--- src/rtl/four_way_rr_arbiter_if.sv ---
// four_way_rr_arbiter_if: requester/consumer bundle between producers, arbiter and downstream
interface four_way_rr_arbiter_if #(parameter int WIDTH = 1);
  logic [3:0]       req;
  logic [WIDTH-1:0] i0;
  logic [WIDTH-1:0] i1;
  logic [WIDTH-1:0] i2;
  logic [WIDTH-1:0] i3;
  logic             ready;
  logic [3:0]       grant;
  logic [1:0]       sel;
  logic [WIDTH-1:0] out;
  logic             out_valid;
  logic             busy;
  modport slave (input req, i0, i1, i2, i3, ready, output grant, sel, out, out_valid, busy);
  modport master (output req, i0, i1, i2, i3, ready, input grant, sel, out, out_valid, busy);
endinterface

--- src/rtl/four_way_rr_arbiter.sv ---
// four_way_rr_arbiter: round-robin owner of a 4:1 selector with bounded grant length
module four_way_rr_arbiter #(
  parameter int WIDTH    = 1,
  parameter int MAX_HOLD = 4
) (
  input logic                  clk,
  input logic                  reset,
  four_way_rr_arbiter_if.slave bus
);
  localparam int HW = MAX_HOLD > 1 ? $clog2(MAX_HOLD) : 1;
  typedef enum logic {IDLE, GRANT} state_t;
  state_t           state_q, state_d;
  logic [3:0]       grant_q, grant_d;
  logic [1:0]       sel_q, sel_d;
  logic [1:0]       last_q, last_d;
  logic [HW-1:0]    hold_q, hold_d;
  logic [1:0]       base, win;
  logic             found, valid, xfer, rel;
  logic [WIDTH-1:0] word;
  // first requester after base in rotating order; base itself is considered last
  always_comb begin
    base  = (state_q == GRANT) ? sel_q : last_q;
    win   = base;
    found = 1'b0;
    for (int k = 1; k <= 4; k++) begin
      if (!found && bus.req[base + 2'(k)]) begin
        win   = base + 2'(k);
        found = 1'b1;
      end
    end
  end
  // handshake and release conditions for the current owner
  always_comb begin
    valid = (state_q == GRANT) && bus.req[sel_q];
    xfer  = valid && bus.ready;
    rel   = (state_q == GRANT) && (!bus.req[sel_q] || (xfer && hold_q == HW'(MAX_HOLD - 1)));
  end
  // next grant: arbitrate from idle or on release with no bubble, otherwise count transfers
  always_comb begin
    state_d = state_q;
    grant_d = grant_q;
    sel_d   = sel_q;
    last_d  = rel ? sel_q : last_q;
    hold_d  = hold_q;
    if ((state_q == IDLE || rel) && found) begin
      state_d = GRANT;
      grant_d = 4'b0001 << win;
      sel_d   = win;
      hold_d  = '0;
    end else if (rel) begin
      state_d = IDLE;
      grant_d = '0;
      hold_d  = '0;
    end else if (xfer) begin
      hold_d = hold_q + 1'b1;
    end
  end
  // state registers; last resets to 3 so requester 0 wins first
  always_ff @(posedge clk or posedge reset) begin
    if (reset) begin
      state_q <= IDLE;
      grant_q <= '0;
      sel_q   <= '0;
      last_q  <= 2'b11;
      hold_q  <= '0;
    end else begin
      state_q <= state_d;
      grant_q <= grant_d;
      sel_q   <= sel_d;
      last_q  <= last_d;
      hold_q  <= hold_d;
    end
  end
  // data selector driven by the registered select
  always_comb begin
    word = sel_q == 2'd0 ? bus.i0 : sel_q == 2'd1 ? bus.i1 : sel_q == 2'd2 ? bus.i2 : bus.i3;
  end
  assign bus.out       = word;
  assign bus.out_valid = valid;
  assign bus.grant     = grant_q;
  assign bus.sel       = sel_q;
  assign bus.busy      = (state_q == GRANT);
endmodule
--- src/flat_wrapper.sv ---
// flat-port wrapper written by rule: the top's interface ports become plain ports
module four_way_rr_arbiter_flat 
#(
  parameter int WIDTH    = 1,
  parameter int MAX_HOLD = 4
)
  (clk, reset, bus_req, bus_i0, bus_i1, bus_i2, bus_i3, bus_ready, bus_grant, bus_sel, bus_out, bus_out_valid, bus_busy);
  four_way_rr_arbiter_if #(.WIDTH(WIDTH)) bus_i ();
  input logic clk;
  input logic reset;
  input wire logic [$bits(bus_i.req)-1:0] bus_req;
  input wire logic [$bits(bus_i.i0)-1:0] bus_i0;
  input wire logic [$bits(bus_i.i1)-1:0] bus_i1;
  input wire logic [$bits(bus_i.i2)-1:0] bus_i2;
  input wire logic [$bits(bus_i.i3)-1:0] bus_i3;
  input wire logic [$bits(bus_i.ready)-1:0] bus_ready;
  output wire logic [$bits(bus_i.grant)-1:0] bus_grant;
  output wire logic [$bits(bus_i.sel)-1:0] bus_sel;
  output wire logic [$bits(bus_i.out)-1:0] bus_out;
  output wire logic [$bits(bus_i.out_valid)-1:0] bus_out_valid;
  output wire logic [$bits(bus_i.busy)-1:0] bus_busy;
  assign bus_i.req = bus_req;
  assign bus_i.i0 = bus_i0;
  assign bus_i.i1 = bus_i1;
  assign bus_i.i2 = bus_i2;
  assign bus_i.i3 = bus_i3;
  assign bus_i.ready = bus_ready;
  assign bus_grant = bus_i.grant;
  assign bus_sel = bus_i.sel;
  assign bus_out = bus_i.out;
  assign bus_out_valid = bus_i.out_valid;
  assign bus_busy = bus_i.busy;
  four_way_rr_arbiter #(.WIDTH(WIDTH), .MAX_HOLD(MAX_HOLD)) u_core (.clk(clk), .reset(reset), .bus(bus_i));
endmodule
--- config.mk ---
export PLATFORM = ihp-sg13g2
export DESIGN_NAME = four_way_rr_arbiter_flat
export DESIGN_NICKNAME = d
export VERILOG_FILES = /design/src/rtl/four_way_rr_arbiter_if.sv /design/src/rtl/four_way_rr_arbiter.sv /design/src/flat_wrapper.sv
export SDC_FILE = /design/constraint.sdc
export NUM_CORES = 1
export LEC_CHECK = 0
export ABC_AREA = 0
export BUFFER_PORTS_ARGS = -buffer_cell sg13g2_buf_2
export CAP_MARGIN = 0
export CORE_AREA = 22 22 85 88
export CTS_BUF_LIST = sg13g2_buf_8 sg13g2_buf_16
export DETAILED_ROUTE_END_ITERATION = 7
export DIE_AREA = 0 0 107 110
export PLACE_DENSITY_LB_ADDON = 0.15
export SKIP_LAST_GASP = 1
export SYNTH_ARGS = -nofsm -noshare
export SYNTH_HDL_FRONTEND = slang
export SYNTH_SLANG_ARGS = --single-unit
--- constraint.sdc ---
create_clock -name clk -period 1.6 [get_ports clk]
set_input_delay 0 -clock clk [delete_from_list [all_inputs] [get_ports clk]]
set_output_delay 0 -clock clk [all_outputs]
set_load 0.02 [all_outputs]
# Yosys cells after proc, flatten, opt, wreduce, memory -nomap -nowiden

Cells that the tools add are included.

Bits in registers: 11
Bits of input ports: 11
Output and inout port bits: 9
Word-level logic and storage cells: 65

Add/sub/neg operators: 4
$lt $le $gt $ge: 5
Equal/unequal tests: 3
Shift operators: 1
Muxes and demuxes: 29
Bitwise operators: 1
Reduce and logical (&&, ||, !) cells: 17

Operators with widths:

| kind                                                                         | count |
|---|---|
| 2-bit two-way mux                                                            | 8 |
| 2-bit by 3-bit less-than comparator with 1-bit output, second input constant | 5 |
| 1-bit two-way mux                                                            | 14 |
| 1-bit binary-select mux with 2-bit select                                    | 5 |
| 1-bit logical AND                                                            | 8 |
| 4-bit two-way mux                                                            | 2 |
| 2-bit by 1-bit adder with 2-bit output, second input constant                | 2 |
| 2-bit adder, second input constant                                           | 2 |
| 2-bit == test, second input constant                                         | 2 |
| 1-bit logical NOT                                                            | 4 |
| 1-bit by 2-bit << shifter with 4-bit output, first input constant            | 1 |
| 3-bit nonzero test                                                           | 1 |
| 2-bit by 1-bit == test with 1-bit output, second input constant              | 1 |
| 2-bit logical NOT                                                            | 1 |
| 1-bit logical OR                                                             | 2 |
| 2-bit nonzero test                                                           | 1 |
| 1-bit inverter                                                               | 1 |

# Logic depth before layout (Yosys ltp)

Gate-level depths: netlist (run 1).

Depth after elaboration: 16
Depth in mapped cells: 6
Gate-level depth less buffers: 6

# Worst setup path after synthesis (run 1)

Ideal clock, no wire load.

Kind: register -> register
From: register u_core.sel_q[0] (netlist: u_core.bus.sel[0])
To: register u_core.grant_q[0] (netlist: u_core.bus.grant[0])
Setup time: 0.129 ns
Arrival: 1.124 ns
Required time: 1.471 ns
Setup slack: 0.347 ns
Cell stages (with the launch flop): 7
Path buffers: 1
Clock period less this slack: 1.253 ns
Cells stage by stage: dfrbpq_1 > mux4_1 > and2_2 > a21o_1 > buf_4 > nand3b_1 > o21ai_1

Elaborated cells between the ends (all ways): 39
Classes of those cells: 3 x add/sub; 1 x shift; 20 x mux; 15 x reduce/logical

RTL lines:

| element                                                 | line                      | source |
|---|---|---|
| from (decl)                                             | four_way_rr_arbiter.sv:14 | `logic [1:0] sel_q, sel_d;` |
| from (signal assigned)                                  | four_way_rr_arbiter.sv:69 | `sel_q <= sel_d;` |
| 1-bit binary-select mux with 2-bit select (*)           | four_way_rr_arbiter.sv:34 | `valid = (state_q == GRANT) && bus.req[sel_q];` |
| 1-bit two-way mux (not written as such) (*)             | four_way_rr_arbiter.sv:34 |  |
| 1-bit logical AND (*)                                   | four_way_rr_arbiter.sv:34 |  |
| net bus_out_valid                                       | flat_wrapper.sv:20        | `output wire logic [$bits(bus_i.out_valid)-1:0] bus_out_valid;` |
| 1-bit logical AND (*)                                   | four_way_rr_arbiter.sv:35 | `xfer = valid && bus.ready;` |
| 1-bit logical AND (*)                                   | four_way_rr_arbiter.sv:36 | `rel = (state_q == GRANT) && (!bus.req[sel_q] \|\| (xfer && hold_q == HW'(MAX_HOLD - 1)));` |
| 1-bit logical OR (*)                                    | four_way_rr_arbiter.sv:36 |  |
| 1-bit logical AND (*)                                   | four_way_rr_arbiter.sv:36 |  |
| 1-bit logical OR                                        | four_way_rr_arbiter.sv:45 | `if ((state_q == IDLE \|\| rel) && found) begin` |
| 1-bit logical AND                                       | four_way_rr_arbiter.sv:45 |  |
| 4-bit two-way mux or 2-bit nonzero test (tied branches) | -                         |  |
| to (signal assigned)                                    | four_way_rr_arbiter.sv:68 | `grant_q <= grant_d;` |
| to (decl)                                               | four_way_rr_arbiter.sv:13 | `logic [3:0] grant_q, grant_d;` |

Mark *: on every way through the listed nets, which the timed path passes. The rest lies on a longest branch. The select of a mux whose other input is x is not followed.
A chain may end at the register's enable or synchronous reset.

# Worst setup path in the final report (run 1)

From: register u_core.sel_q[0] (netlist: u_core.bus.sel[0])
To: register u_core.grant_q[0] (netlist: u_core.bus.grant[0])

Word-level cells in the longest chain between the ends: 16
Elaborated cells between the ends (all ways): 39
Classes of those cells: 3 x add/sub; 1 x shift; 20 x mux; 15 x reduce/logical

RTL lines:

| element                                                                          | line                                                 | source |
|---|---|---|
| 2-bit two-way mux                                                                | four_way_rr_arbiter.sv:22                            | `base = (state_q == GRANT) ? sel_q : last_q;` |
| 2-bit by 1-bit adder with 2-bit output                                           | four_way_rr_arbiter.sv:26, four_way_rr_arbiter.sv:27 |  |
| 1-bit binary-select mux with 2-bit select                                        | four_way_rr_arbiter.sv:26                            | `if (!found && bus.req[base + 2'(k)]) begin` |
| 1-bit two-way mux (not written as such)                                          | four_way_rr_arbiter.sv:26                            |  |
| 1-bit two-way mux                                                                | four_way_rr_arbiter.sv:26                            |  |
| 1-bit logical NOT                                                                | four_way_rr_arbiter.sv:26                            |  |
| 1-bit logical AND                                                                | four_way_rr_arbiter.sv:26                            |  |
| 1-bit two-way mux                                                                | four_way_rr_arbiter.sv:26                            |  |
| 1-bit logical NOT                                                                | four_way_rr_arbiter.sv:26                            |  |
| 1-bit logical AND                                                                | four_way_rr_arbiter.sv:26                            |  |
| 1-bit two-way mux                                                                | four_way_rr_arbiter.sv:26                            |  |
| 1-bit logical NOT                                                                | four_way_rr_arbiter.sv:26                            |  |
| 1-bit logical AND                                                                | four_way_rr_arbiter.sv:26                            |  |
| 2-bit two-way mux or 1-bit two-way mux (tied branches)                           | four_way_rr_arbiter.sv:26                            |  |
| 1-bit by 2-bit << shifter with 4-bit output or 1-bit logical AND (tied branches) | four_way_rr_arbiter.sv:47, four_way_rr_arbiter.sv:45 |  |
| 4-bit two-way mux or 2-bit nonzero test (tied branches)                          | -                                                    |  |

Several ways; a longest one is shown, not always the timed one. The select of a mux whose other input is x is not followed.

==> out/qor.csv, run 1 <==
stage;metric;value;unit
routing;drt-metal2-wl;1425;um
floorplan;io_pins;20;
worst_setup_path;reg2reg_setup_slack;0.34;ns
worst_setup_path;crit_end;u_core.bus.grant[0];
routing;dr_wl_metal4;4;um
global_route;grt_first_pass_wirelength;3571;um
synth;syn-instance-count;72;
clocking;postCtsSetupBuffers;0;
final_layout;fin_nets;108;
synth;netlist_top_cells_count;nand2_1 (12), dfrbpq_1 (11), o21ai_1 (10), nand3_1 (9);
power_and_ir_drop;p_total;1.205;mW
global_route;overflow;0;
sta;worstMarginPinSlew;0.2624;ns
clocking;htreeDepth;1;
synth;synth_nets;83;
worst_setup_path;r2r_cells;5;
clocking;clockRootBuffer;buf_8;
routing;routed_wl;2306;um
placed_design;port_buffers;19;
sta;period_minus_slack;1.265;ns
power_and_ir_drop;irDropWorstVdd;3.069;mV
synth;ys_seq_elements;11;
worst_setup_path;endpoint_kind;flip-flop;
clocking;cts_tree;done;
worst_setup_path;r2r_start;u_core.bus.sel[0];
min_path;holdCritPathClass;in2reg;
worst_setup_path;start_kind;flip-flop;
routing;drc;0;
routing;wl_metal3;875;um
floorplan;fp.dieH;110;um
clocking;clkSlewWorstSetupHoldPaths;0.03;ns
worst_setup_path;cp.arrival;1.26;ns
sta;hold_ws;0.07020;ns
sta;final_critical_path_setup_slack;0.3355;ns
final_layout;drive_gt1_share;23.96;%
routing;final_antenna_net_count;0;
routing;num_vias;552;
sta;setup_viol;0;
worst_setup_path;r2r_end;u_core.bus.grant[0];
final_layout;areaGrowthSynthToFinish;20.56;%
routing;wl_per_cell;24.02;um
clocking;clk_latency;0.12;ns
clocking;cts.sinks;11;
synth;yosysMostFrequentCell;nand2_1;
final_layout;instances_no_fill;96;
synth;synthTopCellsByArea;dfrbpq_1 (46%), o21ai_1 (7.7%), nand2_1 (7.4%), nand3_1 (7.0%), mux4_1 (6.5%);
placed_design;dpl.hpwl;1897;um
clocking;ctsResizeCount;0;
global_route;grt_max_degree;9;
placed_design;dp.cells;92;
routing;vias_per_cell;5.750;
synth;yosysTopAreaCellShare;45.90;%
final_layout;final_util;35.02;%
synth;avgSynthCellArea;16.30;um^2
sta;clock_skew;0.0002885;ns
synth;yosysUniqueCellTypes;21;
synth;ys_warn_count;1;
placed_design;finalWeightedCongestion;0.4562;
synth;synth-main-ff-cell;dfrbpq_1;
worst_setup_path;required;1.60;ns
sta;finalSetupTns;0;ns
sta;rsz0062_at_grt;no;
flow_run;cap_violations;0;
floorplan;taps;0;
final_layout;diodes;0;
worst_setup_path;critPathKind;reg2reg;
placed_design;place_area;0.001339;mm^2
clocking;cts_made_buffers;3;
worst_setup_path;path_max_fanout;7;
sta;slew_headroom;89.53;%
worst_setup_path;crit_start;u_core.bus.sel[0];
run_status;status;finished clean;
final_layout;final_area;0.001415;mm^2
clocking;hold_buffers;0;
floorplan;die_w;107;um
sta;timing.fmax;790.8;MHz
synth;synth_area;0.001174;mm^2
floorplan;start_util;29.05;%
routing;drt_iter0_drc;44;
sta;finalHoldViolCount;0;
sta;maxSlewViolCount;0;
global_route;grt_antenna_before_repair;0;
floorplan;core;0.004041;mm^2
power_and_ir_drop;pwr_density_cell;851.4;mW/mm^2
synth;yosysSeqAreaShare;45.90;%
synth;synth_area_leader_cell;dfrbpq_1;
global_route;grt_pass1_vias;564;
sta;drv_fanout;0;
floorplan;rows;17;
placed_design;pre_cts_ws;0.3301;ns
global_route;grt_use_total;2.857;%
floorplan;dieArea;0.01177;mm^2
sta;finalCritPeriodShare;79.03;%
clocking;clock_path_buffers;2;
routing;dr.pass1.iters;4;
power_and_ir_drop;p_leak;169.5;nW
## critical path, stage by stage, from the launching register on
cell and delay (ns):
dfrbpq_1 0.28, mux4_1 0.32, and2_2 0.12, a21o_1 0.16, nand3b_1 0.15, o21ai_1 0.10
## routing by layer
layer,up-vias,part of all wire (%),global-route usage (%)
Metal1,311,-,-
Metal2,239,62,7.761
Metal3,2,38,4.076
Metal4,0,0.17,0
Metal5,-,0,0
## flip-flops by register name, summed over array words and instances (netlist names)
name              count
u_core.bus.busy       1
u_core.bus.grant      4
u_core.bus.sel        2
u_core.hold_q         2
u_core.last_q         2
## placed cells by master, fill, tap and decap left out
master / synthesis / layout
nor2_1: 2 / 2
xnor2_1: 1 / 1
and2_2: 1 / 1
buf_1: 0 / 3
a21o_1: 4 / 4
o21ai_1: 10 / 10
inv_1: 3 / 4
nor4_1: 1 / 1
and3_1: 1 / 1
mux2_1: 1 / 1
nand2b_1: 1 / 1
and2_1: 1 / 1
nor2b_1: 2 / 2
dfrbpq_1: 11 / 11
mux4_1: 2 / 2
buf_2: 0 / 19
nand3_1: 9 / 9
a21oi_1: 1 / 1
buf_8: 0 / 3
nand2_1: 12 / 12
or2_1: 4 / 4
a221oi_1: 1 / 1
nand3b_1: 2 / 2
## area by class of cell
type	count	area, um^2
inverter	3	16.33
sequential	11	538.9
timing repair buffer	22	194.1
fill	275	2625
multi-input combinational	56	589.7
clock buffer	3	70.76
clock inverter	1	5.443
## worst min path at each step
stage	startpoint	slack (ns)	cells past startpoint	end
3_3_place_gp	bus_ready	0.20	3	u_core.hold_q[0]
2_1_floorplan	bus_ready	0.11	2	u_core.hold_q[0]
6_report	bus_ready	0.07	3	u_core.hold_q[0]
3_5_place_dp	bus_ready	0.20	3	u_core.hold_q[0]
4_1_cts	bus_ready	0.07	3	u_core.hold_q[0]
5_1_grt	bus_ready	0.07	3	u_core.hold_q[0]
## power breakdown
| part | internal, mW | switching, mW |
|---|---|---|
| Combinational | 0.203 | 0.220 |
| Clock | 0.140 | 0.0682 |
| Sequential | 0.514 | 0.0604 |
| Total | 0.856 | 0.348 |
## kinds of logic (layout without fill, tap and decap cells)
group | count (synthesis) | after routing | synth area share, %
AND/OR/NAND/NOR | 36 | 36 | 26.89
flip-flops | 11 | 11 | 45.90
buffers and inverters | 5 | 29 | 3.864
AO/OA/AOI/OAI | 16 | 16 | 14.06
XOR/XNOR | 1 | 1 | 1.236
multiplexers | 3 | 3 | 8.037
(Power assumes the default switching activity.)
==> inputs of run 2 (changes only) <==
clock period = 1.2 ns   (was 1.6 ns; I/O delays follow)
==> out/qor.csv, run 2 (synthesis gave the netlist of run 1 again) <==
stage;metric;value;unit;change
routing;routed_wl;2343;um;+1.6%
final_layout;mostFrequentLayoutCells;buf_2 (20), nand2_1 (12), o21ai_1 (10), dfrbpq_1 (10), nand3_1 (9);;
clocking;cts_tree;done;;
clocking;ctsResizeCount;0;;unchanged
routing;wl_per_cell;23.20;um;-3.4%
placed_design;finalWeightedCongestion;0.4692;;+2.8%
routing;final_antenna_net_count;0;;unchanged
global_route;grt_antenna_before_repair;0;;unchanged
worst_setup_path;endpoint_kind;flip-flop;;
final_layout;final_common_cell;buf_2;;
floorplan;core;0.004041;mm^2;unchanged
run_status;status;finished clean;;
floorplan;dieArea;0.01177;mm^2;unchanged
worst_setup_path;required;1.19;ns;-0.41 ns
sta;finalSetupTns;0;ns;unchanged
global_route;grt_pass1_vias;615;;+9.0%
placed_design;dp.cells;96;;+4.3%
final_layout;final_util;36.01;%;+0.99 points
placed_design;dpl.hpwl;1964;um;+3.5%
global_route;grt_max_degree;9;;unchanged
sta;setup_viol;0;;unchanged
worst_setup_path;cpLargestDelayFamily;simple AND/OR/NAND/NOR gates;;
sta;rsz0062_at_grt;no;;
final_layout;fin_nets;113;;+4.6%
floorplan;fp.dieH;110;um;unchanged
clocking;clock_path_buffers;2;;unchanged
sta;finalCritPeriodShare;91.13;%;+12 points
final_layout;instances_no_fill;101;;+5.2%
routing;dr.pass1.iters;3;;-1
flow_run;cap_violations;0;;unchanged
worst_setup_path;r2r_start;u_core.bus.busy;;
power_and_ir_drop;pwr_density_cell;1132;mW/mm^2;+33%
clocking;cts.sinks;11;;unchanged
sta;slew_headroom;90.73;%;+1.2 points
worst_setup_path;cp_slowest_stage_delay;0.25;ns;-0.07 ns
final_layout;diodes;0;;unchanged
worst_setup_path;crit_chain;nor2b_1 -> or2_1 -> a221oi_1 -> nand3b_1 -> o21ai_1;;
sta;clock_skew;0.0009395;ns;+0.0006509 ns
clocking;clk_latency;0.12;ns;about the same
sta;timing.fmax;914.4;MHz;+16%
floorplan;start_util;29.05;%;unchanged
worst_setup_path;slowest_stage;a221oi_1;;
routing;num_vias;574;;+4.0%
worst_setup_path;cp.arrival;1.09;ns;-0.17 ns
worst_setup_path;critPathKind;reg2reg;;
clocking;cts_made_buffers;3;;unchanged
power_and_ir_drop;irDropWorstVdd;6.967;mV;+130%
routing;drt_iter0_drc;43;;-2.3%
worst_setup_path;crit_end;u_core.bus.grant[0];;
clocking;clockRootBuffer;buf_8;;
sta;period_minus_slack;1.094;ns;-0.1709 ns
clocking;hold_buffers;0;;unchanged
sta;finalHoldViolCount;0;;unchanged
worst_setup_path;reg2reg_setup_slack;0.11;ns;-0.23 ns
floorplan;taps;0;;unchanged
clocking;clkSlewWorstSetupHoldPaths;0.03;ns;about the same
floorplan;io_pins;20;;unchanged
final_layout;drive_gt1_share;24.75;%;+0.79 points
global_route;grt_first_pass_wirelength;3787;um;+6.0%
worst_setup_path;crit_start;u_core.bus.busy;;
final_layout;largest_reg_flops;4;;unchanged
min_path;holdCritPathClass;in2reg;;
worst_setup_path;r2r_cells;5;;unchanged
worst_setup_path;crit_buf_inv;0;;unchanged
routing;vias_per_cell;5.683;;-1.2%
sta;worstMarginPinSlew;0.2324;ns;-0.03003 ns
placed_design;port_buffers;19;;unchanged
sta;drv_fanout;0;;unchanged
sta;maxSlewViolCount;0;;unchanged
global_route;overflow;0;;unchanged
clocking;htreeDepth;1;;unchanged
worst_setup_path;worst-path-stages;5;;unchanged
worst_setup_path;start_kind;flip-flop;;
power_and_ir_drop;p_leak;168.2;nW;-0.76%
floorplan;rows;17;;unchanged
global_route;grt_use_total;2.992;%;+0.13 points
worst_setup_path;path_max_fanout;5;;-2
routing;drc;0;;unchanged
floorplan;die_w;107;um;unchanged
worst_setup_path;r2r_end;u_core.bus.grant[0];;
final_layout;areaGrowthSynthToFinish;23.96;%;
[run 2: cell count changes in the layout (fill, tap and decap cells not counted)]
| cell | change |
|---|---|
| dfrbpq_1 | -1 |
| dfrbpq_2 | +1 |
| buf_2 | +1 |
| buf_1 | +4 |
[run 2: metal layers]
layer | up-vias | GRT usage (%) | wire length [um]
Metal3 | 0 | 4.841 | 976
Metal5 | - | 0 | 0
Metal1 | 323 | - | -
Metal2 | 251 | 7.394 | 1367
Metal4 | 0 | 0 | 0
[run 2: worst min-delay path, stage by stage]
cell     delay, ns
buf_2         0.07
nand2_1       0.04
o21ai_1       0.05
[run 2: timing repair]
| action | CTS | global route |
|---|---|---|
| hold endpoints to repair | 0 | 0 |
| setup buffers | 0 | 1 |
| setup endpoints to repair | 0 | 4 |
[run 2: how the worst min path moves through the flow]
stage / depth (start not counted) / to / startpoint / slack [ns]
2_1_floorplan: 2 / u_core.hold_q[0] / bus_ready / 0.11
3_5_place_dp: 3 / u_core.hold_q[0] / bus_ready / 0.21
4_1_cts: 3 / u_core.hold_q[0] / bus_ready / 0.08
5_1_grt: 3 / u_core.hold_q[0] / bus_ready / 0.1
6_report: 3 / u_core.hold_q[0] / bus_ready / 0.07
3_3_place_gp: 3 / u_core.hold_q[0] / bus_ready / 0.20
[run 2: per-stage QoR]
stage	hold slack (ns)	instance area (um^2)	power [mW]	setup WS [ns]
6_report	0.07200	1455	1.647	0.1064
5_1_grt	0.09761	1455	1.751	0.001309
4_1_cts	0.07519	1448	1.661	0.06898
3_5_place_dp	0.2058	1372	1.376	0.08161
3_3_place_gp	0.1999	1372	1.384	0.05790
2_1_floorplan	0.1051	1176	1.179	0.02647
[run 2: final cells by class]
cell class	count	area, um^2
Timing Repair Buffer	27	232.2
Fill cell	269	2586
Clock buffer	3	70.76
Multi-Input combinational cell	56	589.7
Clock inverter	1	5.443
Inverter	3	16.33
Sequential cell	11	540.7
[run 2: power breakdown]
group	total (mW)	switching [mW]	internal (mW)
logic	0.615	0.317	0.297
clock network	0.279	0.0920	0.187
registers	0.753	0.0652	0.688
